This run uses the IHP SG13G2 PDK with a modified .lib file. The gates' delay, capacitance and power values were changed, so the results differ from those of the original IHP SG13G2. The other PDK files (.lef, .gds, wire RC) are unchanged.

<file path="src/rtl/arb_pkg.sv">
// Shared types and sizes for the four-port memory arbiter.
package arb_pkg;

  localparam int unsigned ADDR_W = 12;
  localparam int unsigned DATA_W = 8;
  localparam int unsigned N_REQ  = 4;
  localparam int unsigned SEL_W  = 2;

  typedef enum logic [1:0] {
    StIdle = 2'd0,
    StBusy = 2'd1,
    StAck  = 2'd2
  } arb_state_t;

  // Encoded requester index to one-hot grant vector.
  function automatic logic [N_REQ-1:0] idx_to_onehot(input logic [SEL_W-1:0] idx);
    logic [N_REQ-1:0] oh;
    oh = '0;
    oh[idx] = 1'b1;
    return oh;
  endfunction

endpackage

</file>
<file path="src/rtl/mux4x12bit.sv">
// Four-input 12-bit multiplexer.
module mux4x12bit (
  input  logic [11:0] in0,
  input  logic [11:0] in1,
  input  logic [11:0] in2,
  input  logic [11:0] in3,
  input  logic [1:0]  sel,
  output logic [11:0] out
);

  // Select one of four inputs.
  always_comb begin
    unique case (sel)
      2'd0:    out = in0;
      2'd1:    out = in1;
      2'd2:    out = in2;
      default: out = in3;
    endcase
  end

endmodule

</file>
<file path="src/rtl/mux4x8bit.sv">
// Four-input 8-bit multiplexer.
module mux4x8bit (
  input  logic [7:0] in0,
  input  logic [7:0] in1,
  input  logic [7:0] in2,
  input  logic [7:0] in3,
  input  logic [1:0] sel,
  output logic [7:0] out
);

  // Select one of four inputs.
  always_comb begin
    unique case (sel)
      2'd0:    out = in0;
      2'd1:    out = in1;
      2'd2:    out = in2;
      default: out = in3;
    endcase
  end

endmodule

</file>
<file path="src/rtl/rr_picker.sv">
// Combinational round-robin picker: searches upward from last_gnt+1, wrapping mod N_REQ.
module rr_picker
  import arb_pkg::*;
(
  input  logic [N_REQ-1:0] req,
  input  logic [SEL_W-1:0] last_gnt,
  output logic [SEL_W-1:0] winner,
  output logic             valid
);

  // First set request bit after last_gnt; last_gnt itself is the lowest priority.
  always_comb begin
    logic [SEL_W-1:0] idx;
    winner = '0;
    valid  = 1'b0;
    for (int unsigned i = 1; i <= N_REQ; i++) begin
      idx = last_gnt + SEL_W'(i);
      if (!valid && req[idx]) begin
        winner = idx;
        valid  = 1'b1;
      end
    end
  end

endmodule

</file>
<file path="src/rtl/mem_port_arbiter.sv">
// Round-robin arbiter sharing one memory port between four requesters.
// Optional busy-wait timeout is enabled by defining ARB_TIMEOUT_EN.
module mem_port_arbiter
  import arb_pkg::*;
#(
  parameter int unsigned TIMEOUT_CYCLES = 255
) (
  input  logic                         clk,
  input  logic                         rst,
  input  logic [N_REQ-1:0]             req,
  input  logic [N_REQ-1:0][ADDR_W-1:0] req_addr,
  input  logic [N_REQ-1:0][DATA_W-1:0] req_wdata,
  input  logic [N_REQ-1:0]             req_we,
  input  logic                         mem_ready,
  input  logic [DATA_W-1:0]            mem_rdata,
  output logic                         mem_en,
  output logic                         mem_we,
  output logic [ADDR_W-1:0]            mem_addr,
  output logic [DATA_W-1:0]            mem_wdata,
  output logic [N_REQ-1:0]             gnt,
  output logic [SEL_W-1:0]             sel,
  output logic [N_REQ-1:0]             ack,
  output logic [DATA_W-1:0]            rsp_data,
  output logic                         err,
  output logic                         busy
);

  arb_state_t        state_q, state_d;
  logic [SEL_W-1:0]  sel_q, sel_d, last_gnt_q, last_gnt_d, pick_idx;
  logic              pick_valid;
  logic [N_REQ-1:0]  gnt_q, gnt_d;
  logic [DATA_W-1:0] rsp_q, rsp_d;
  logic [ADDR_W-1:0] mux_addr;
  logic [DATA_W-1:0] mux_wdata;
  logic              timeout;

  rr_picker u_picker (
    .req      (req),
    .last_gnt (last_gnt_q),
    .winner   (pick_idx),
    .valid    (pick_valid)
  );

  mux4x12bit u_addr_mux (
    .in0 (req_addr[0]),
    .in1 (req_addr[1]),
    .in2 (req_addr[2]),
    .in3 (req_addr[3]),
    .sel (sel_q),
    .out (mux_addr)
  );

  mux4x8bit u_wdata_mux (
    .in0 (req_wdata[0]),
    .in1 (req_wdata[1]),
    .in2 (req_wdata[2]),
    .in3 (req_wdata[3]),
    .sel (sel_q),
    .out (mux_wdata)
  );

`ifdef ARB_TIMEOUT_EN
  localparam logic [7:0] CntLast = 8'(TIMEOUT_CYCLES - 1);

  logic [7:0] cnt_q, cnt_d;
  logic       err_q, err_d;

  assign timeout = (cnt_q == CntLast);

  // Counter runs only in BUSY and sits at zero elsewhere, so it is clear on BUSY entry.
  always_comb begin
    cnt_d = '0;
    err_d = err_q;
    if (state_q == StBusy) begin
      cnt_d = cnt_q + 8'd1;
      err_d = !mem_ready && timeout;
    end
  end

  // Timeout counter and error flag registers.
  always_ff @(posedge clk) begin
    if (rst) begin
      cnt_q <= '0;
      err_q <= 1'b0;
    end else begin
      cnt_q <= cnt_d;
      err_q <= err_d;
    end
  end

  assign err = (state_q == StAck) && err_q;
`else
  logic unused_timeout_cycles;
  assign unused_timeout_cycles = ^TIMEOUT_CYCLES;
  assign timeout = 1'b0;
  assign err     = 1'b0;
`endif

  // Next-state and memory strobes; ack is a one-hot copy of the held grant in ACK.
  always_comb begin
    state_d    = state_q;
    sel_d      = sel_q;
    last_gnt_d = last_gnt_q;
    gnt_d      = gnt_q;
    rsp_d      = rsp_q;
    mem_en     = 1'b0;
    mem_we     = 1'b0;
    ack        = '0;
    unique case (state_q)
      StIdle: begin
        if (pick_valid) begin
          sel_d      = pick_idx;
          last_gnt_d = pick_idx;
          gnt_d      = idx_to_onehot(pick_idx);
          state_d    = StBusy;
        end
      end
      StBusy: begin
        mem_en = 1'b1;
        mem_we = req_we[sel_q];
        if (mem_ready) begin
          rsp_d   = mem_rdata;
          state_d = StAck;
        end else if (timeout) begin
          rsp_d   = '0;
          state_d = StAck;
        end
      end
      StAck: begin
        ack     = gnt_q;
        gnt_d   = '0;
        state_d = StIdle;
      end
      default: state_d = StIdle;
    endcase
  end

  // State and grant registers; last_gnt resets to 3 so requester 0 wins first.
  always_ff @(posedge clk) begin
    if (rst) begin
      state_q    <= StIdle;
      sel_q      <= '0;
      last_gnt_q <= SEL_W'(N_REQ - 1);
      gnt_q      <= '0;
      rsp_q      <= '0;
    end else begin
      state_q    <= state_d;
      sel_q      <= sel_d;
      last_gnt_q <= last_gnt_d;
      gnt_q      <= gnt_d;
      rsp_q      <= rsp_d;
    end
  end

  assign mem_addr  = mem_en ? mux_addr : '0;
  assign mem_wdata = mem_en ? mux_wdata : '0;
  assign gnt       = gnt_q;
  assign sel       = sel_q;
  assign rsp_data  = rsp_q;
  assign busy      = (state_q != StIdle);

endmodule

</file>
<file path="config.mk">
export PLATFORM = ihp-sg13g2
export DESIGN_NAME = mem_port_arbiter
export DESIGN_NICKNAME = d
export VERILOG_FILES = /design/src/rtl/arb_pkg.sv /design/src/rtl/mux4x12bit.sv /design/src/rtl/mux4x8bit.sv /design/src/rtl/rr_picker.sv /design/src/rtl/mem_port_arbiter.sv
export SDC_FILE = /design/constraint.sdc
export NUM_CORES = 1
export LEC_CHECK = 0
export BUFFER_PORTS_ARGS = -buffer_cell sg13g2_buf_2
export CAP_MARGIN = 20
export CORE_MARGIN = 25
export CORE_UTILIZATION = 45
export DETAILED_ROUTE_END_ITERATION = 6
export LIB_FILES = /design/modified/sg13g2_stdcell_typ_1p20V_25C.lib
export PLACE_DENSITY = 0.85
export SLEW_MARGIN = 20
export SYNTH_ARGS = -nofsm -noshare
export SYNTH_HDL_FRONTEND = slang
export SYNTH_SLANG_ARGS = --single-unit
</file>
<file path="constraint.sdc">
create_clock -name clk -period 2.2 [get_ports clk]
set_clock_uncertainty 0.05 [all_clocks]
set_input_delay 0.11 -clock clk [delete_from_list [all_inputs] [get_ports clk]]
set_output_delay 0.11 -clock clk [all_outputs]
set_load 0.01 [all_outputs]
</file>
<file path="ihp-sg13g2_excerpts/config.mk">
# Some lines of ihp-sg13g2/config.mk
# The design's config.mk overrides what is set with ?=.
export DONT_USE_CELLS += \
sg13g2_lgcp_1 \
sg13g2_sighold \
sg13g2_slgcp_1 \
sg13g2_dfrbp_2
export MIN_ROUTING_LAYER    ?= Metal2
export MAX_ROUTING_LAYER    ?= Metal5
</file>
<file path="ihp-sg13g2_excerpts/tech.lef">
# Some lines of ihp-sg13g2/lef/sg13g2_tech.lef
LAYER Metal2
  TYPE ROUTING ;
  DIRECTION VERTICAL ;
  PITCH 0.48 ;
  WIDTH 0.20 ;
END Metal2
LAYER Metal3
  TYPE ROUTING ;
  DIRECTION HORIZONTAL ;
  PITCH 0.42 ;
  WIDTH 0.20 ;
END Metal3
LAYER Metal4
  TYPE ROUTING ;
  DIRECTION VERTICAL ;
  PITCH 0.48 ;
  WIDTH 0.20 ;
END Metal4
LAYER Metal5
  TYPE ROUTING ;
  DIRECTION HORIZONTAL ;
  PITCH 0.42 ;
  WIDTH 0.20 ;
END Metal5
# Some lines of ihp-sg13g2/lef/sg13g2_stdcell.lef
SITE CoreSite
  CLASS CORE ;
  SIZE 0.48 BY 3.78 ;
END CoreSite
</file>
<file path="ihp-sg13g2_excerpts/setRC.tcl">
# Some lines of ihp-sg13g2/setRC.tcl
# Resistance in kohm and capacitance in pF, per um of wire. Final timing uses extracted values instead.
set_layer_rc -layer Metal2 -resistance 2.53519E-03 -capacitance 1.69121E-04
set_layer_rc -layer Metal3 -resistance 1.54329E-03 -capacitance 1.82832E-04
set_layer_rc -layer Metal4 -resistance 6.31424E-04 -capacitance 1.66454E-04
set_layer_rc -layer Metal5 -resistance 6.84051E-04 -capacitance 8.57431E-05
set_wire_rc -signal -resistance 2.07259E-03 -capacitance 1.73072E-04
set_wire_rc -clock -resistance 2.48603E-03 -capacitance 1.44812E-04
</file>
<file path="ihp-sg13g2_excerpts/modified/cells.lib">
/* modified .lib (not the original values) */
/* An excerpt, not the whole library; the values are the modified ones that the flow read. Cells:
   for some kinds of gate, the type with the most total area after synthesis (run 1). It also covers
   part of the worst setup path after synthesis (run 1). Delay tables are given for some arcs of
   that path, cut to the rows and columns near its slews and loads. Of an arc's conditions, only
   those that set its delay on the path are kept. Further tables are examples, with their first few
   index points only. Other cells, attributes and tables are omitted. */
/* /design/modified/sg13g2_stdcell_typ_1p20V_25C.lib (modified) */
library (sg13g2_stdcell_typ_1p20V_25C) {
  delay_model : table_lookup;
  capacitive_load_unit (1,pf);
  leakage_power_unit : "1pW";
  time_unit : "1ns";
  voltage_unit : "1V";
  nom_voltage : 1.2;
  power_lut_template (POWER_7x7ds1) {
    variable_1 : input_transition_time;
    variable_2 : total_output_net_capacitance;
  }
  lu_table_template (TIMING_DELAY_7x7ds1) {
    variable_1 : input_net_transition;
    variable_2 : total_output_net_capacitance;
  }
  power_lut_template (passive_POWER_7x1ds1) {
    variable_1 : input_transition_time;
  }
  cell (sg13g2_a21oi_1) {
    area : 9.072;
    cell_leakage_power : 67.5414;
    pin (Y) {
      direction : "output";
      function : "!((A1*A2)+B1)";
      max_capacitance : 0.3;
    }
    pin (A1) {
      direction : "input";
      capacitance : 0.00274267;
    }
    pin (A2) {
      direction : "input";
      capacitance : 0.00277504;
    }
    pin (B1) {
      direction : "input";
      capacitance : 0.00261924;
    }
  }
  cell (sg13g2_a221oi_1) {
    area : 14.5152;
    pin (Y) {
      direction : "output";
      function : "!((A1*A2)+(B1*B2)+C1)";
      max_capacitance : 0.3;
      timing () {
        related_pin : "C1";
        timing_sense : negative_unate;
        timing_type : combinational;
        when : "(!A1 * !A2 * B1 * !B2)";
        cell_rise (TIMING_DELAY_7x7ds1) {
          index_1 ("0.0186, 0.0966, 0.174");
          index_2 ("0.001, 0.0234, 0.039");
          values ( \
            "0.0638772, 0.239279, 0.358782", \
            "0.0936951, 0.273189, 0.393215", \
            "0.114757, 0.306859, 0.426763" \
          );
        }
      }
    }
    pin (A1) {
      direction : "input";
      capacitance : 0.00269956;
    }
    pin (A2) {
      direction : "input";
      capacitance : 0.00273225;
    }
    pin (B1) {
      direction : "input";
      capacitance : 0.00266132;
    }
    pin (B2) {
      direction : "input";
      capacitance : 0.00274874;
    }
    pin (C1) {
      direction : "input";
      capacitance : 0.00259887;
    }
  }
  cell (sg13g2_and2_1) {
    area : 9.072;
    cell_leakage_power : 71.5572;
    pin (X) {
      direction : "output";
      function : "(A*B)";
      max_capacitance : 0.3;
      timing () {
        related_pin : "B";
        timing_sense : positive_unate;
        timing_type : combinational;
        cell_fall (TIMING_DELAY_7x7ds1) {
          index_1 ("0.0186, 0.0966, 0.174");
          index_2 ("0.001, 0.0234");
          values ( \
            "0.0989261, 0.189924", \
            "0.156759, 0.249577", \
            "0.194588, 0.289576" \
          );
        }
      }
      internal_power () {
        related_pin : "B";
        rise_power (POWER_7x7ds1) {
          index_1 ("0.0186, 0.0966");
          index_2 ("0.001, 0.0234, 0.039");
          values ( \
            "0.0130319, 0.0137031, 0.013707", \
            "0.0126208, 0.0132216, 0.0133823" \
          );
        }
      }
    }
    pin (A) {
      direction : "input";
      capacitance : 0.00289852;
    }
    pin (B) {
      direction : "input";
      capacitance : 0.00289118;
    }
  }
  cell (sg13g2_buf_8) {
    area : 23.5872;
    cell_leakage_power : 664.982;
    pin (X) {
      direction : "output";
      function : "A";
      max_capacitance : 2.4;
      timing () {
        related_pin : "A";
        timing_sense : positive_unate;
        timing_type : combinational;
        cell_rise (TIMING_DELAY_7x7ds1) {
          index_1 ("0.0186, 0.0966");
          index_2 ("0.001, 0.1872, 0.312");
          values ( \
            "0.0592226, 0.136434, 0.182933", \
            "0.0992992, 0.177757, 0.224098" \
          );
        }
      }
    }
    pin (A) {
      direction : "input";
      capacitance : 0.00736657;
    }
  }
  cell (sg13g2_dfrbpq_1) {
    area : 48.9888;
    cell_leakage_power : 306.31;
    pin (Q) {
      direction : "output";
      function : "IQ";
      max_capacitance : 0.3;
      timing () {
        related_pin : "CLK";
        timing_sense : non_unate;
        timing_type : rising_edge;
        cell_rise (TIMING_DELAY_7x7ds1) {
          index_1 ("0.0186, 0.0966, 0.174");
          index_2 ("0.001, 0.0234");
          values ( \
            "0.271983, 0.385507", \
            "0.337356, 0.451881", \
            "0.38202, 0.496335" \
          );
        }
      }
    }
    pin (CLK) {
      direction : "input";
      capacitance : 0.00290816;
      internal_power () {
        rise_power (passive_POWER_7x1ds1) {
          index_1 ("0.0186, 0.0966");
          values ( \
            "0.0140294, 0.0135388" \
          );
        }
      }
    }
    pin (D) {
      direction : "input";
      capacitance : 0.0014906;
    }
    pin (RESET_B) {
      direction : "input";
      capacitance : 0.00534099;
    }
    ff (IQ,IQN) {
      clear : "RESET_B'";
      clocked_on : "CLK";
      next_state : "D";
    }
  }
  cell (sg13g2_inv_1) {
    area : 5.4432;
    cell_leakage_power : 64.2633;
    pin (Y) {
      direction : "output";
      function : "!(A)";
      max_capacitance : 0.3;
      timing () {
        related_pin : "A";
        timing_sense : negative_unate;
        timing_type : combinational;
        cell_rise (TIMING_DELAY_7x7ds1) {
          index_1 ("0.0186, 0.0966");
          index_2 ("0.001, 0.0234");
          values ( \
            "0.0234438, 0.0967825", \
            "0.0454101, 0.145212" \
          );
        }
      }
    }
    pin (A) {
      direction : "input";
      capacitance : 0.0030395;
    }
  }
  cell (sg13g2_mux2_1) {
    area : 18.144;
    pin (X) {
      direction : "output";
      function : "(!S*A0)+(S*A1)";
      max_capacitance : 0.3;
      timing () {
        related_pin : "S";
        timing_sense : negative_unate;
        timing_type : combinational;
        when : "(A0 * !A1)";
        cell_fall (TIMING_DELAY_7x7ds1) {
          index_1 ("0.0966, 0.174, 0.3294");
          index_2 ("0.001, 0.0234");
          values ( \
            "0.295826, 0.409355", \
            "0.332418, 0.445743", \
            "0.384905, 0.498392" \
          );
        }
      }
    }
    pin (A0) {
      direction : "input";
      capacitance : 0.00350349;
    }
    pin (A1) {
      direction : "input";
      capacitance : 0.00363461;
    }
    pin (S) {
      direction : "input";
      capacitance : 0.00636339;
    }
  }
  cell (sg13g2_mux4_1) {
    area : 38.1024;
    cell_leakage_power : 437.077;
    pin (X) {
      direction : "output";
      function : "(A0*(!S0*!S1))+(A1*(S0*!S1))+(A2*(!S0*S1))+(A3*(S0*S1))";
      max_capacitance : 0.3;
      internal_power () {
        related_pin : "S1";
        rise_power (POWER_7x7ds1) {
          index_1 ("0.0186, 0.0966");
          index_2 ("0.001, 0.0234");
          values ( \
            "0.00795702, 0.00827717", \
            "0.00827096, 0.00865873" \
          );
        }
      }
    }
    pin (A0) {
      direction : "input";
      capacitance : 0.00350582;
    }
    pin (A1) {
      direction : "input";
      capacitance : 0.00347727;
    }
    pin (A2) {
      direction : "input";
      capacitance : 0.00350412;
    }
    pin (A3) {
      direction : "input";
      capacitance : 0.00358194;
    }
    pin (S0) {
      direction : "input";
      capacitance : 0.0103935;
    }
    pin (S1) {
      direction : "input";
      capacitance : 0.00632274;
    }
  }
  cell (sg13g2_nand2_1) {
    area : 7.2576;
    cell_leakage_power : 39.8103;
    pin (Y) {
      direction : "output";
      function : "!(A*B)";
      max_capacitance : 0.3;
      timing () {
        related_pin : "A";
        timing_sense : negative_unate;
        timing_type : combinational;
        cell_rise (TIMING_DELAY_7x7ds1) {
          index_1 ("0.0186, 0.0966");
          index_2 ("0.001, 0.0234");
          values ( \
            "0.0349857, 0.133765", \
            "0.0673066, 0.19945" \
          );
        }
      }
    }
    pin (A) {
      direction : "input";
      capacitance : 0.0024819;
    }
    pin (B) {
      direction : "input";
      capacitance : 0.00256118;
    }
  }
  cell (sg13g2_nor2_1) {
    area : 7.2576;
    cell_leakage_power : 67.168;
    pin (Y) {
      direction : "output";
      function : "!(A+B)";
      max_capacitance : 0.3;
      timing () {
        related_pin : "A";
        timing_sense : negative_unate;
        timing_type : combinational;
        cell_rise (TIMING_DELAY_7x7ds1) {
          index_1 ("0.0186, 0.0966, 0.174");
          index_2 ("0.001, 0.0234");
          values ( \
            "0.0444648, 0.183292", \
            "0.0695472, 0.216282", \
            "0.0831761, 0.245068" \
          );
        }
      }
    }
    pin (A) {
      direction : "input";
      capacitance : 0.00316231;
    }
    pin (B) {
      direction : "input";
      capacitance : 0.00303582;
    }
  }
  cell (sg13g2_o21ai_1) {
    area : 9.072;
    cell_leakage_power : 75.984;
    pin (Y) {
      direction : "output";
      function : "!((A1+A2)*B1)";
      max_capacitance : 0.3;
      timing () {
        related_pin : "A1";
        timing_sense : negative_unate;
        timing_type : combinational;
        cell_fall (TIMING_DELAY_7x7ds1) {
          index_1 ("0.0966, 0.174, 0.3294");
          index_2 ("0.001, 0.0234");
          values ( \
            "0.122264, 0.294847", \
            "0.15011, 0.344518", \
            "0.186155, 0.425097" \
          );
        }
      }
    }
    pin (A1) {
      direction : "input";
      capacitance : 0.00279839;
    }
    pin (A2) {
      direction : "input";
      capacitance : 0.0027727;
    }
    pin (B1) {
      direction : "input";
      capacitance : 0.00266399;
    }
  }
  cell (sg13g2_or2_1) {
    area : 9.072;
    cell_leakage_power : 85.0223;
    pin (X) {
      direction : "output";
      function : "(A+B)";
      max_capacitance : 0.3;
      timing () {
        related_pin : "A";
        timing_sense : positive_unate;
        timing_type : combinational;
        cell_rise (TIMING_DELAY_7x7ds1) {
          index_1 ("0.0186, 0.0966");
          index_2 ("0.001, 0.0234, 0.039");
          values ( \
            "0.074404, 0.16149, 0.218822", \
            "0.12346, 0.211237, 0.268638" \
          );
        }
      }
    }
    pin (A) {
      direction : "input";
      capacitance : 0.00301187;
    }
    pin (B) {
      direction : "input";
      capacitance : 0.00280249;
    }
  }
  cell (sg13g2_tiehi) {
    area : 7.2576;
    cell_leakage_power : 36.5816;
    pin (L_HI) {
      direction : "output";
      function : "1";
    }
  }
}
</file>
# results with the modified .lib
# Word level (Yosys, flattened, before mapping)
# Index checks and enable logic that the tools add are counted.
dict set report totals {
  regBits 18
  inputBits 99
  out_inout_bits 42
  wordCells 69
}
dict set report op_classes {
  add_sub_neg 3
  magnitude_cmp 7
  n_eq_ne 6
  n_mux 33
  reduce_logical 15
}
# op n
set ops {}
lappend ops {{12-bit one-hot mux with 3 select lines} 1}
lappend ops {{8-bit one-hot mux with 3 select lines} 1}
lappend ops {{2-bit by 3-bit less-than comparator with 1-bit output, second input constant} 6}
lappend ops {{8-bit two-way mux} 2}
lappend ops {{1-bit two-way mux} 12}
lappend ops {{12-bit two-way mux} 1}
lappend ops {{2-bit two-way mux} 6}
lappend ops {{1-bit binary-select mux with 2-bit select} 5}
lappend ops {{4-bit two-way mux} 2}
lappend ops {{4-bit one-hot mux with 2 select lines} 1}
lappend ops {{2-bit AND reduction} 4}
lappend ops {{2-bit adder, second input constant} 2}
lappend ops {{2-bit by 1-bit == test with 1-bit output, second input constant} 2}
lappend ops {{2-bit == test, second input constant} 2}
lappend ops {{1-bit logical AND} 4}
lappend ops {{2-bit zero test} 2}
lappend ops {{2-bit != test, second input constant} 2}
lappend ops {{2-bit one-hot mux with 2 select lines} 1}
lappend ops {{2-bit nonzero test} 2}
lappend ops {{1-bit zero test} 3}
lappend ops {{2-bit by 1-bit adder with 2-bit output, second input constant} 1}
lappend ops {{1-bit demux with 2-bit select} 1}
lappend ops {{2-bit by 1-bit >= comparator with 1-bit output, second input constant} 1}

# Longest topological paths before layout
# Gate-level depths: netlist (run 1).
dict set report depth {
  depth_word 19
  mapped_depth 5
  depth_no_buf 4
}

# Modules after synthesis
# Synthesis (run 1) repeated with hierarchy kept, for this count alone.
dict set report hier_totals {
  hier_cells 157
  area_unflattened_um2 2922.9
}
# mod n_inst cells_per_inst area_per_inst_um2 seq_area_each_um2
set by_module_without_submodules {}
lappend by_module_without_submodules {mem_port_arbiter 1 116 1776.3 881.8}
lappend by_module_without_submodules {mux4x12bit 1 16 638.7 0.0}
lappend by_module_without_submodules {mux4x8bit 1 10 359.3 0.0}
lappend by_module_without_submodules {rr_picker 1 15 148.7 0.0}

# Worst setup path after synthesis (run 1)
# No wires, ideal clock.
dict set report synth_path {
  kind {flip-flop to flip-flop}
  startpoint {reg last_gnt_q[1]}
  endpoint {reg gnt_q[1], in the netlist gnt[1]}
  setup_ps 248
  arrival_ps 1171
  t_required_ps 1902
  setup_slack_ps 731
  stages_incl_launch_ff 5
  path_buffers 0
  synth_period_minus_slack_ps 1469
  path_cell_list {dfrbpq_1 > mux2_1 > and2_1 > a221oi_1 > o21ai_1}
}
dict set report synth_between {
  elab_chain_len 19
  elab_cells_between_ends 34
  cone_classes {3 x add/sub; 2 x order compare; 1 x eq/ne; 20 x mux; 8 x reduce/logical}
}
# element line_no
set synth_lines {}
lappend synth_lines {{from (decl)} mem_port_arbiter.sv:29} ;# logic [SEL_W-1:0] sel_q, sel_d, last_gnt_q, last_gnt_d, pick_idx;
lappend synth_lines {{from (signal assigned)} mem_port_arbiter.sv:143} ;# last_gnt_q <= SEL_W'(N_REQ - 1);
lappend synth_lines {{from (signal assigned)} mem_port_arbiter.sv:149} ;# last_gnt_q <= last_gnt_d;
lappend synth_lines {{2-bit by 1-bit adder with 2-bit output} rr_picker.sv:17} ;# idx = last_gnt + SEL_W'(i);
lappend synth_lines {{1-bit binary-select mux with 2-bit select} rr_picker.sv:18} ;# if (!valid && req[idx]) begin
lappend synth_lines {{1-bit two-way mux (implied by the code)} rr_picker.sv:18}
lappend synth_lines {{1-bit two-way mux} rr_picker.sv:18}
lappend synth_lines {{1-bit zero test} rr_picker.sv:18}
lappend synth_lines {{1-bit logical AND} rr_picker.sv:18}
lappend synth_lines {{1-bit two-way mux} rr_picker.sv:18}
lappend synth_lines {{1-bit zero test} rr_picker.sv:18}
lappend synth_lines {{[3 not listed]} -}
lappend synth_lines {{1-bit logical AND} rr_picker.sv:18}
lappend synth_lines {{2-bit two-way mux} rr_picker.sv:18}
lappend synth_lines {{2-bit by 3-bit less-than comparator with 1-bit output (implied by the code) or 2-bit by 1-bit >= comparator with 1-bit output (tied branches)} arb_pkg.sv:19} ;# oh[idx] = 1'b1;
lappend synth_lines {{1-bit logical AND (implied by the code)} arb_pkg.sv:19}
lappend synth_lines {{1-bit two-way mux (implied by the code)} arb_pkg.sv:19}
lappend synth_lines {{1-bit demux with 2-bit select} arb_pkg.sv:19}
lappend synth_lines {{4-bit two-way mux} mem_port_arbiter.sv:111} ;# if (pick_valid) begin
lappend synth_lines {{4-bit one-hot mux with 2 select lines} mem_port_arbiter.sv:109} ;# unique case (state_q)
lappend synth_lines {{to (signal assigned)} mem_port_arbiter.sv:150} ;# gnt_q <= gnt_d;
lappend synth_lines {{to (decl)} mem_port_arbiter.sv:31} ;# logic [N_REQ-1:0] gnt_q, gnt_d;
# Parallel ways exist; a longest one is shown, timed or not. The select of a mux whose other input is x is not followed.
# A chain may end at the register's enable or synchronous reset.

# Final worst setup path (run 1)
dict set report layout_path {
  startpoint {reg sel_q[1], in the netlist sel[1]}
  endpoint {out mem_addr[0]}
}
dict set report layout_between {
  elab_chain_len 3
  elab_cells_between_ends 5
  cone_classes {2 x eq/ne; 2 x mux; 1 x reduce/logical}
}
# element line_no
set layout_lines {}
lappend layout_lines {{from (decl)} mem_port_arbiter.sv:29}
lappend layout_lines {{from (signal assigned)} mem_port_arbiter.sv:148} ;# sel_q <= sel_d;
lappend layout_lines {{2-bit == test (tied with other cells)} mux4x12bit.sv:13} ;# unique case (sel)
lappend layout_lines {{12-bit one-hot mux with 3 select lines *} mux4x12bit.sv:13}
lappend layout_lines {{12-bit two-way mux *} mem_port_arbiter.sv:155} ;# assign mem_addr = mem_en ? mux_addr : '0;
lappend layout_lines {{to (decl)} mem_port_arbiter.sv:18} ;# output logic [ADDR_W-1:0] mem_addr,
# Mark *: on every way between the ends. The rest lies on a longest branch, timed or not.

# The excerpt's cells in the synthesized netlist (run 1)
# cell_type n area_um2
set synth_cells_by_type {}
lappend synth_cells_by_type {dfrbpq_1 18 881.8}
lappend synth_cells_by_type {mux4_1 21 800.2}
lappend synth_cells_by_type {and2_1 27 244.9}
lappend synth_cells_by_type {nand2_1 19 137.9}
lappend synth_cells_by_type {a21oi_1 12 108.9}
lappend synth_cells_by_type {buf_8 4 94.3}
lappend synth_cells_by_type {o21ai_1 7 63.5}
lappend synth_cells_by_type {mux2_1 2 36.3}
lappend synth_cells_by_type {nor2_1 5 36.3}
lappend synth_cells_by_type {or2_1 4 36.3}
lappend synth_cells_by_type {inv_1 4 21.8}
lappend synth_cells_by_type {a221oi_1 1 14.5}
lappend synth_cells_by_type {tiehi 1 7.3}
lappend synth_cells_by_type {{types not in the excerpt (14)} 30 315.6}
lappend synth_cells_by_type {{all cells} 155 2799.5}

# Slew, load and delay along the worst setup path after synthesis (run 1)
# No wires, ideal clock.
dict set report synth_launch {
  kind {flip-flop to flip-flop}
  launch_clk_at_ns 0.0000
}
# cell_type pins edges input_transition_ns load_pF arc_delay_ns
set synth_path_arcs {}
lappend synth_path_arcs {dfrbpq_1 {CLK -> Q} {rise -> rise} 0.0000 0.0213 0.3588}
lappend synth_path_arcs {mux2_1 {S -> X} {rise -> fall} 0.1651 0.0055 0.3508}
lappend synth_path_arcs {and2_1 {B -> X} {fall -> fall} 0.0718 0.0025 0.1447}
lappend synth_path_arcs {a221oi_1 {C1 -> Y} {fall -> rise} 0.0341 0.0114 0.1514}
lappend synth_path_arcs {o21ai_1 {A1 -> Y} {rise -> fall} 0.2199 0.0015 0.1654}
dict set report synth_path_end {
  arrival_ns 1.1711
  t_required_ns 1.9018
  setup_slack_ns 0.7307
}

# results with the modified .lib
==> qor.yml, run 1 <==
global_route:
  grt_usage_pct: 7.67
  grt_max_degree: 9
  grt_pass1_vias: 1698
  grt_pass1_wl_um: 13400
  grt-ovfl-total: 0
  antenna_found_initial: 0
cts:
  cts_setup_buffers: 0
  ctsHoldBuffers: 0
  clockRootBuffer: "buf_4"
  clk_latency_ns: 0.19
  cts_buffers: 5
  clk_pin_slew_worst_paths_ns: 0.04
  numClockSinks: 18
  ctsResizeCount: 0
  max-clock-path-buffers: 2
  htree_levels: 2
  cts_tree: "built"
cells_and_area:
  nets: 418
  final_cell_mix: "buf_2 (144), and2_1 (27), mux4_1 (21), nand2_1 (19)"
  area_growth_pct: 50.2
  mostFrequentLayoutCell: "buf_2"
  drive_gt1_share_pct: 48.0
  num_antenna_cells: 0
logic_synthesis:
  synth_comb_area_leader: "multiplexers"
  synthSimpleGateAreaFrac_pct: 23.0
  yosysWarnings: 1
  synth-xor-area-share_pct: 0
  syn_inst: 155
  synthMuxAreaShare_pct: 29.9
  ys_types: 27
  netlist_area_sq_mm: 0.00280
  synth_compound_area_share_pct: 8.36
  synth-seq-cells: 18
  syn_avg_cell_area_sq_um: 18.1
  synthFlopType: "dfrbpq_1"
  ys_seq_area_share_pct: 31.5
critical_path:
  r2r_cells: 4
  cp.arrival_ns: 1.74
  critical_path_class: "register to output pin"
  required_ns: 2.04
  cp-start-kind: "register"
  worst_setup_path_end_kind: "output pin"
  worst-path-max-fanout: 6
sta:
  fmax_mhz: 525
  drv_fanout: 0
  fin_crit_sh_pct: 86.5
  final.setup.tns_ns: 0
  slew_violations: 0
  worstMarginPinSlew_ns: 0.375
  finalSetupViolCount: 0
  rsz0062_at_grt: "false"
  finalCriticalPeriod_ns: 1.90
  relSlewSlack_pct: 85.0
  hold_viol: 0
power:
  peakVddDrop_mv: 2.53
  leakagePower_nw: 95.8
  power_mw: 1.27
  powerDensity_mw_per_mm2: 303
floorplan:
  taps: 0
  rows: 20
  die-area_sq_mm: 0.0166
  initial_core_util_pct: 47.3
  io_pins: 141
  core_sq_mm: 0.00591
  die_x_um: 129
  die_h_um: 129
drt:
  routed_wl_um: 9880
  ant_nets: 0
  dr.pass1.iters: 4
  drt-metal2-wl_um: 4800
  dr_wl_metal3_um: 4950
  drc: 0
  post_drt_wl_per_cell_um: 31.0
  drt_iter0_drc: 154
  routed.top_layer: "Metal5"
  vias: 1660
  route.metal4.wl_um: 125
  viasPerCell: 5.20
worst_hold_path:
  hold_class: "primary input to register"
  hold-path-cell-count: 2
placed_design:
  dp_hpwl_um: 9040
  portBuffers: 139
  finalWeightedCongestion: 0.624
outcome:
  status: "finished clean"
job:
  maxCapViolations: 0
## final timing paths
check	start	endpoint	slack, ns
max	sel[1]	mem_addr[0]	0.30
min	rst	rsp_data[2]	0.05
min reg2reg	rsp_data[0]	rsp_data[0]	0.44
max reg2reg	last_gnt_q[1]	gnt[1]	0.56
## power breakdown
part | switching (mW) | internal (mW)
Combinational | 0.137 | 0.290
Sequential | 0.0142 | 0.595
Clock | 0.0729 | 0.166
## cell type report
| type | count | area, sq um |
|---|---|---|
| Inverter | 4 | 21.8 |
| Tie cell | 19 | 138 |
| Fill cell | 306 | 1710 |
| Sequential cell | 18 | 882 |
| Clock buffer | 5 | 72.6 |
| Clock inverter | 2 | 10.9 |
| Multi-Input combinational cell | 119 | 1710 |
| Timing Repair Buffer | 152 | 1360 |
## cell usage after synthesis (4+ instances only)
library cell	number	area share (%)
buf_8	4	3.4
a21oi_1	12	3.9
nand2_1	19	4.9
or2_1	4	1.3
inv_1	4	0.78
nor2_1	5	1.3
buf_1	6	1.6
dfrbpq_1	18	31
nand3_1	7	2.3
and2_1	27	8.7
mux4_1	21	29
o21ai_1	7	2.3
## routing by layer
| metal | GRT usage (%) | vias to the layer above |
|---|---|---|
| Metal2 | 18.4 | 726 |
| Metal3 | 12.9 | 28 |
| Metal5 | 0 | - |
| Metal1 | - | 904 |
| Metal4 | 0 | 2 |
## through the flow
stage	hold WS (ns)	cell area (sq um)	utilization [%]	instances	setup WS, ns
after floorplan	0.215	2920	-	172	0.731
after detailed placement	0.260	4120	69.7	312	0.511
final	0.0532	4200	71.1	319	0.296
after global routing	0.0556	4200	71.1	319	0.158
after global placement	0.261	4120	69.7	312	0.573
after CTS	0.0484	4200	71.1	319	0.276
## logic make-up (layout without fill, tap and decap cells)
kind of cell / after synthesis / in the layout
AOI/OAI and AO/OA: 24 / 24
buffers and inverters: 16 / 163
DFF: 18 / 18
muxes: 23 / 23
other: 2 / 19
and+or+nand+nor: 72 / 72
## registers in the layout (all words and copies together) (netlist names)
signal,count
gnt,4
last_gnt_q,2
rsp_data,8
sel,2
state_q,2
## critical path: stages (launching register included)
cell and delay (ns):
dfrbpq_1 0.54, buf_1 0.27, mux4_1 0.49, and2_1 0.16
buf_2 0.09
Note: power is estimated with default switching activity, not from simulation.
==> inputs of run 2 (changes only) <==
--- a/config.mk
+++ b/config.mk
@@ -12,6 +12,7 @@
 export DETAILED_ROUTE_END_ITERATION = 6
 export LIB_FILES = /design/modified/sg13g2_stdcell_typ_1p20V_25C.lib
 export PLACE_DENSITY = 0.85
+export RECOVER_POWER = 50
 export SLEW_MARGIN = 20
 export SYNTH_ARGS = -nofsm -noshare
 export SYNTH_HDL_FRONTEND = slang
# results with the modified .lib
==> qor.yml, run 2 (same netlist as run 1, synthesis figures left out) <==
outcome:
  status: "finished clean"
sta:
  hold_viol: 0
  rsz0062_at_grt: "false"
  fin_crit_sh_pct: 86.4
  slew_violations: 0
  finalSetupViolCount: 0
  drv_fanout: 0
  relSlewSlack_pct: 85.1
  finalCriticalPeriod_ns: 1.90
  worstMarginPinSlew_ns: 0.373
  fmax_mhz: 526
  final.setup.tns_ns: 0
power:
  peakVddDrop_mv: 2.79
  powerDensity_mw_per_mm2: 304
  leakagePower_nw: 94.7
  power_mw: 1.27
  switchingPower_mw: 0.223
  combPwrFrac_pct: 33.1
  internal_power_mw: 1.04
  clockPowerShare_pct: 18.8
  swShare_pct: 17.6
  seqPwrFrac_pct: 48.0
cells_and_area:
  final_cell_mix: "buf_2 (126), and2_1 (27), buf_1 (26), mux4_1 (21), nand2_1 (19)"
  num_antenna_cells: 0
  nets: 418
  fin_area_sq_mm: 0.00417
  nFillCells: 316
  final_util_pct: 70.5
  drive_gt1_share_pct: 42.0
  largest_reg_flops: 8
  mostFrequentLayoutCell: "buf_2"
  area_growth_pct: 48.9
critical_path:
  required_ns: 2.04
  critical_path_class: "register to output pin"
  worst-path-max-fanout: 6
  reg2reg_from: "last_gnt_q[1]"
  timing.rr.end: "gnt[1]"
  cp-start-kind: "register"
  r2r_cells: 4
  worst_setup_path_end_kind: "output pin"
  r2r_slack_ns: 0.56
  cp.arrival_ns: 1.74
global_route:
  grt_pass1_vias: 1698
  grt-ovfl-total: 0
  grt_usage_pct: 7.67
  grt_max_degree: 9
  grt_pass1_wl_um: 13400
  antenna_found_initial: 0
cts:
  ctsResizeCount: 0
  clk_latency_ns: 0.19
  cts_tree: "built"
  clk_pin_slew_worst_paths_ns: 0.04
  numClockSinks: 18
  htree_levels: 2
  cts_buffers: 5
  clockRootBuffer: "buf_4"
  ctsHoldBuffers: 0
  max-clock-path-buffers: 2
  cts_setup_buffers: 0
floorplan:
  io_pins: 141
  core_sq_mm: 0.00591
  taps: 0
  die_h_um: 129
  initial_core_util_pct: 47.3
  rows: 20
  die_x_um: 129
  die-area_sq_mm: 0.0166
placed_design:
  finalWeightedCongestion: 0.624
  dp_hpwl_um: 9040
  portBuffers: 139
  placed_cell_area_sq_mm: 0.00412
drt:
  dr.pass1.iters: 4
  post_drt_wl_per_cell_um: 30.9
  viasPerCell: 5.17
  routed_wl_um: 9850
  drt_iter0_drc: 149
  vias: 1650
  ant_nets: 0
  drc: 0
worst_hold_path:
  min_to: "rsp_data[2]"
  hold_start: "rst"
  hold-path-cell-count: 2
  hold_class: "primary input to register"
job:
  maxCapViolations: 0
## run 2: how the worst max path moves through the flow
stage,from,depth (start not counted),slack [ns],endpoint
floorplan,last_gnt_q[1],4,0.73,gnt[1]
global placement,sel[1],4,0.57,mem_wdata[6]
detailed placement,sel[1],5,0.51,mem_wdata[5]
CTS,sel[1],5,0.28,mem_wdata[5]
global route,sel[1],5,0.16,mem_wdata[5]
finish,sel[1],4,0.30,mem_addr[0]
## run 2: routing by layer
layer	vias up	track usage (%)	wire, um
Metal1	905	-	-
Metal2	719	18.4	4760
Metal3	26	12.9	4960
Metal4	0	0	121
Metal5	-	0	0
## run 2: critical path: stages, from the launching register on
cell      delay (ns)
dfrbpq_1        0.54
buf_1           0.27
mux4_1          0.49
and2_1          0.16
buf_2           0.09
## run 2: area by class of cell
type | instances | area, sq um | share of cell area [%]
inverters | 4 | 21.8 | 0.522
flip-flops and latches | 18 | 882 | 21.2
multi-input cells | 119 | 1710 | 41.1
repair buffers | 152 | 1330 | 32.0
clock inverters | 2 | 10.9 | 0.261
tie cells | 19 | 138 | 3.31
clock buffers | 5 | 72.6 | 1.74
## run 2: power by group through the flow
stage               Clock [mW]  Sequential [mW]  Combinational (mW)
finish                   0.239            0.609               0.420
global route             0.258            0.611               0.445
CTS                      0.243            0.609               0.428
detailed placement           0            0.616               0.428
global placement             0            0.615               0.418
floorplan                    0            0.614               0.249
## run 2: through the flow
step / setup slack, ns / cells / hold WS (ns)
after floorplan: 0.731 / 172 / 0.215
after global placement: 0.573 / 312 / 0.261
after detailed placement: 0.511 / 312 / 0.260
after CTS: 0.276 / 319 / 0.0484
after global routing: 0.158 / 319 / 0.0556
final: 0.298 / 319 / 0.0515
==> inputs of run 3 (changes only) <==
--- a/config.mk
+++ b/config.mk
@@ -5,13 +5,13 @@
 export SDC_FILE = /design/constraint.sdc
 export NUM_CORES = 1
 export LEC_CHECK = 0
-export BUFFER_PORTS_ARGS = -buffer_cell sg13g2_buf_2
 export CAP_MARGIN = 20
 export CORE_MARGIN = 25
-export CORE_UTILIZATION = 45
+export CORE_UTILIZATION = 55
 export DETAILED_ROUTE_END_ITERATION = 6
+export DONT_BUFFER_PORTS = 1
 export LIB_FILES = /design/modified/sg13g2_stdcell_typ_1p20V_25C.lib
-export PLACE_DENSITY = 0.85
+export PLACE_DENSITY = 0.7
 export RECOVER_POWER = 50
 export SLEW_MARGIN = 20
 export SYNTH_ARGS = -nofsm -noshare
# results with the modified .lib
==> qor.yml, run 3 (same netlist as run 1, synthesis figures left out) <==
sta:
  rsz0062_at_grt: "false"
  fin_crit_sh_pct: 86.8
  fmax_mhz: 524
  finalCriticalPeriod_ns: 1.91
  slew_violations: 0
  final.setup.tns_ns: 0
  worstMarginPinSlew_ns: 0.478
  relSlewSlack_pct: 80.9
  drv_fanout: 0
  fin_ws_ns: 0.291
  hold_viol: 0
  finalSetupViolCount: 0
cts:
  clockRootBuffer: "buf_4"
  htree_levels: 2
  cts_setup_buffers: 0
  ctsHoldBuffers: 1
  cts_buffers: 5
  cts_tree: "built"
  clk_pin_slew_worst_paths_ns: 0.04
  ctsResizeCount: 0
  numClockSinks: 18
  clk_latency_ns: 0.20
  max-clock-path-buffers: 2
critical_path:
  worst_setup_path_end_kind: "output pin"
  cp-start-kind: "register"
  critical_path_class: "register to output pin"
  worst-path-max-fanout: 8
  r2r_slack_ns: 0.45
  reg2reg_from: "last_gnt_q[1]"
  cp.arrival_ns: 1.75
  required_ns: 2.04
  r2r_cells: 4
  timing.rr.end: "gnt[3]"
cells_and_area:
  finalNonFillerCells: 181
  drive_gt1_share_pct: 4.42
  area_growth_pct: 5.25
  nets: 280
  mostFrequentLayoutCell: "and2_1"
  nFillCells: 247
  final_cell_mix: "and2_1 (27), mux4_1 (21), nand2_1 (19), dfrbpq_1 (18), tiehi (18)"
  largest_reg_flops: 8
  num_antenna_cells: 0
placed_design:
  place_ws_ns: 0.502
  portBuffers: 0
  finalWeightedCongestion: 0.677
  dp_hpwl_um: 7290
  placed_cells: 171
worst_hold_path:
  hold_start: "mem_rdata[5]"
  hold-path-cell-count: 2
  hold_class: "primary input to register"
  min_to: "rsp_data[5]"
global_route:
  grt-ovfl-total: 0
  grt_max_degree: 12
  grt_pass1_wl_um: 10600
  grt_pass1_vias: 1234
  antenna_found_initial: 0
  grt_usage_pct: 7.06
power:
  peakVddDrop_mv: 3.24
  power_mw: 1.11
  leakagePower_nw: 85.5
  powerDensity_mw_per_mm2: 375
drt:
  vias: 1195
  dr.pass1.iters: 4
  drt-metal2-wl_um: 4320
  ant_nets: 0
  post_drt_wl_per_cell_um: 44.9
  routed_wl_um: 8130
  route.metal4.wl_um: 109
  dr_wl_metal3_um: 3700
  viasPerCell: 6.60
  drt_iter0_drc: 54
  drc: 0
floorplan:
  taps: 0
  die_x_um: 121
  die-area_sq_mm: 0.0147
  die_h_um: 121
  io_pins: 141
  initial_core_util_pct: 58.3
  core_sq_mm: 0.00480
  rows: 18
outcome:
  status: "finished clean"
job:
  maxCapViolations: 0
==> run 3: cell types whose count changed in the layout (fill, tap and decap cells not counted) <==
| cell | before | now |
|---|---|---|
| dlygate4sd3_1 | 0 | 1 |
| buf_1 | 26 | 13 |
| buf_2 | 126 | 0 |
==> run 3: metrics by stage <==
stage,hold WS [ns],util (%),cell area (sq um)
floorplan,0.215,-,2920
global placement,0.152,59.1,2840
detailed placement,0.151,59.1,2840
CTS,0.0133,61.1,2940
global route,0.0162,61.4,2950
finish,0.0150,61.4,2950
==> run 3: worst max path at each step <==
| stage | start | end | slack (ns) | cells after the start |
|---|---|---|---|---|
| 2_1_floorplan | last_gnt_q[1] | gnt[1] | 0.73 | 4 |
| 3_3_place_gp | last_gnt_q[1] | gnt[1] | 0.51 | 4 |
| 3_5_place_dp | last_gnt_q[1] | gnt[3] | 0.50 | 4 |
| 4_1_cts | sel[0] | mem_wdata[3] | 0.27 | 3 |
| 5_1_grt | sel[0] | mem_wdata[3] | 0.18 | 3 |
| 6_report | sel[0] | mem_addr[11] | 0.29 | 3 |
==> run 3: critical path: stages (launching register included) <==
cell      delay [ns]
dfrbpq_1        0.33
buf_1           0.41
mux4_1          0.59
and2_1          0.23
==> run 3: cell type report <==
cell class / count / area [sq um] / area share [%]
timing repair buffer: 14 / 111 / 3.76
multi-input combinational: 119 / 1710 / 58.1
inverter: 4 / 21.8 / 0.739
clock buffer: 5 / 72.6 / 2.46
tie: 19 / 138 / 4.68
sequential: 18 / 882 / 29.9
clock inverter: 2 / 10.9 / 0.369
==> run 3: report_power, final <==
part | total [mW] | switching (mW) | internal (mW)
Clock | 0.239 | 0.0735 | 0.166
Combinational | 0.256 | 0.105 | 0.151
Sequential | 0.610 | 0.0153 | 0.595
Total | 1.11 | 0.194 | 0.912
==> run 3: layer usage <==
metal	share of wire [%]	vias up	track usage, %
Metal4	1.3	0	0
Metal3	46	12	10.8
Metal5	0	-	0
Metal2	53	553	18.4
Metal1	-	630	-
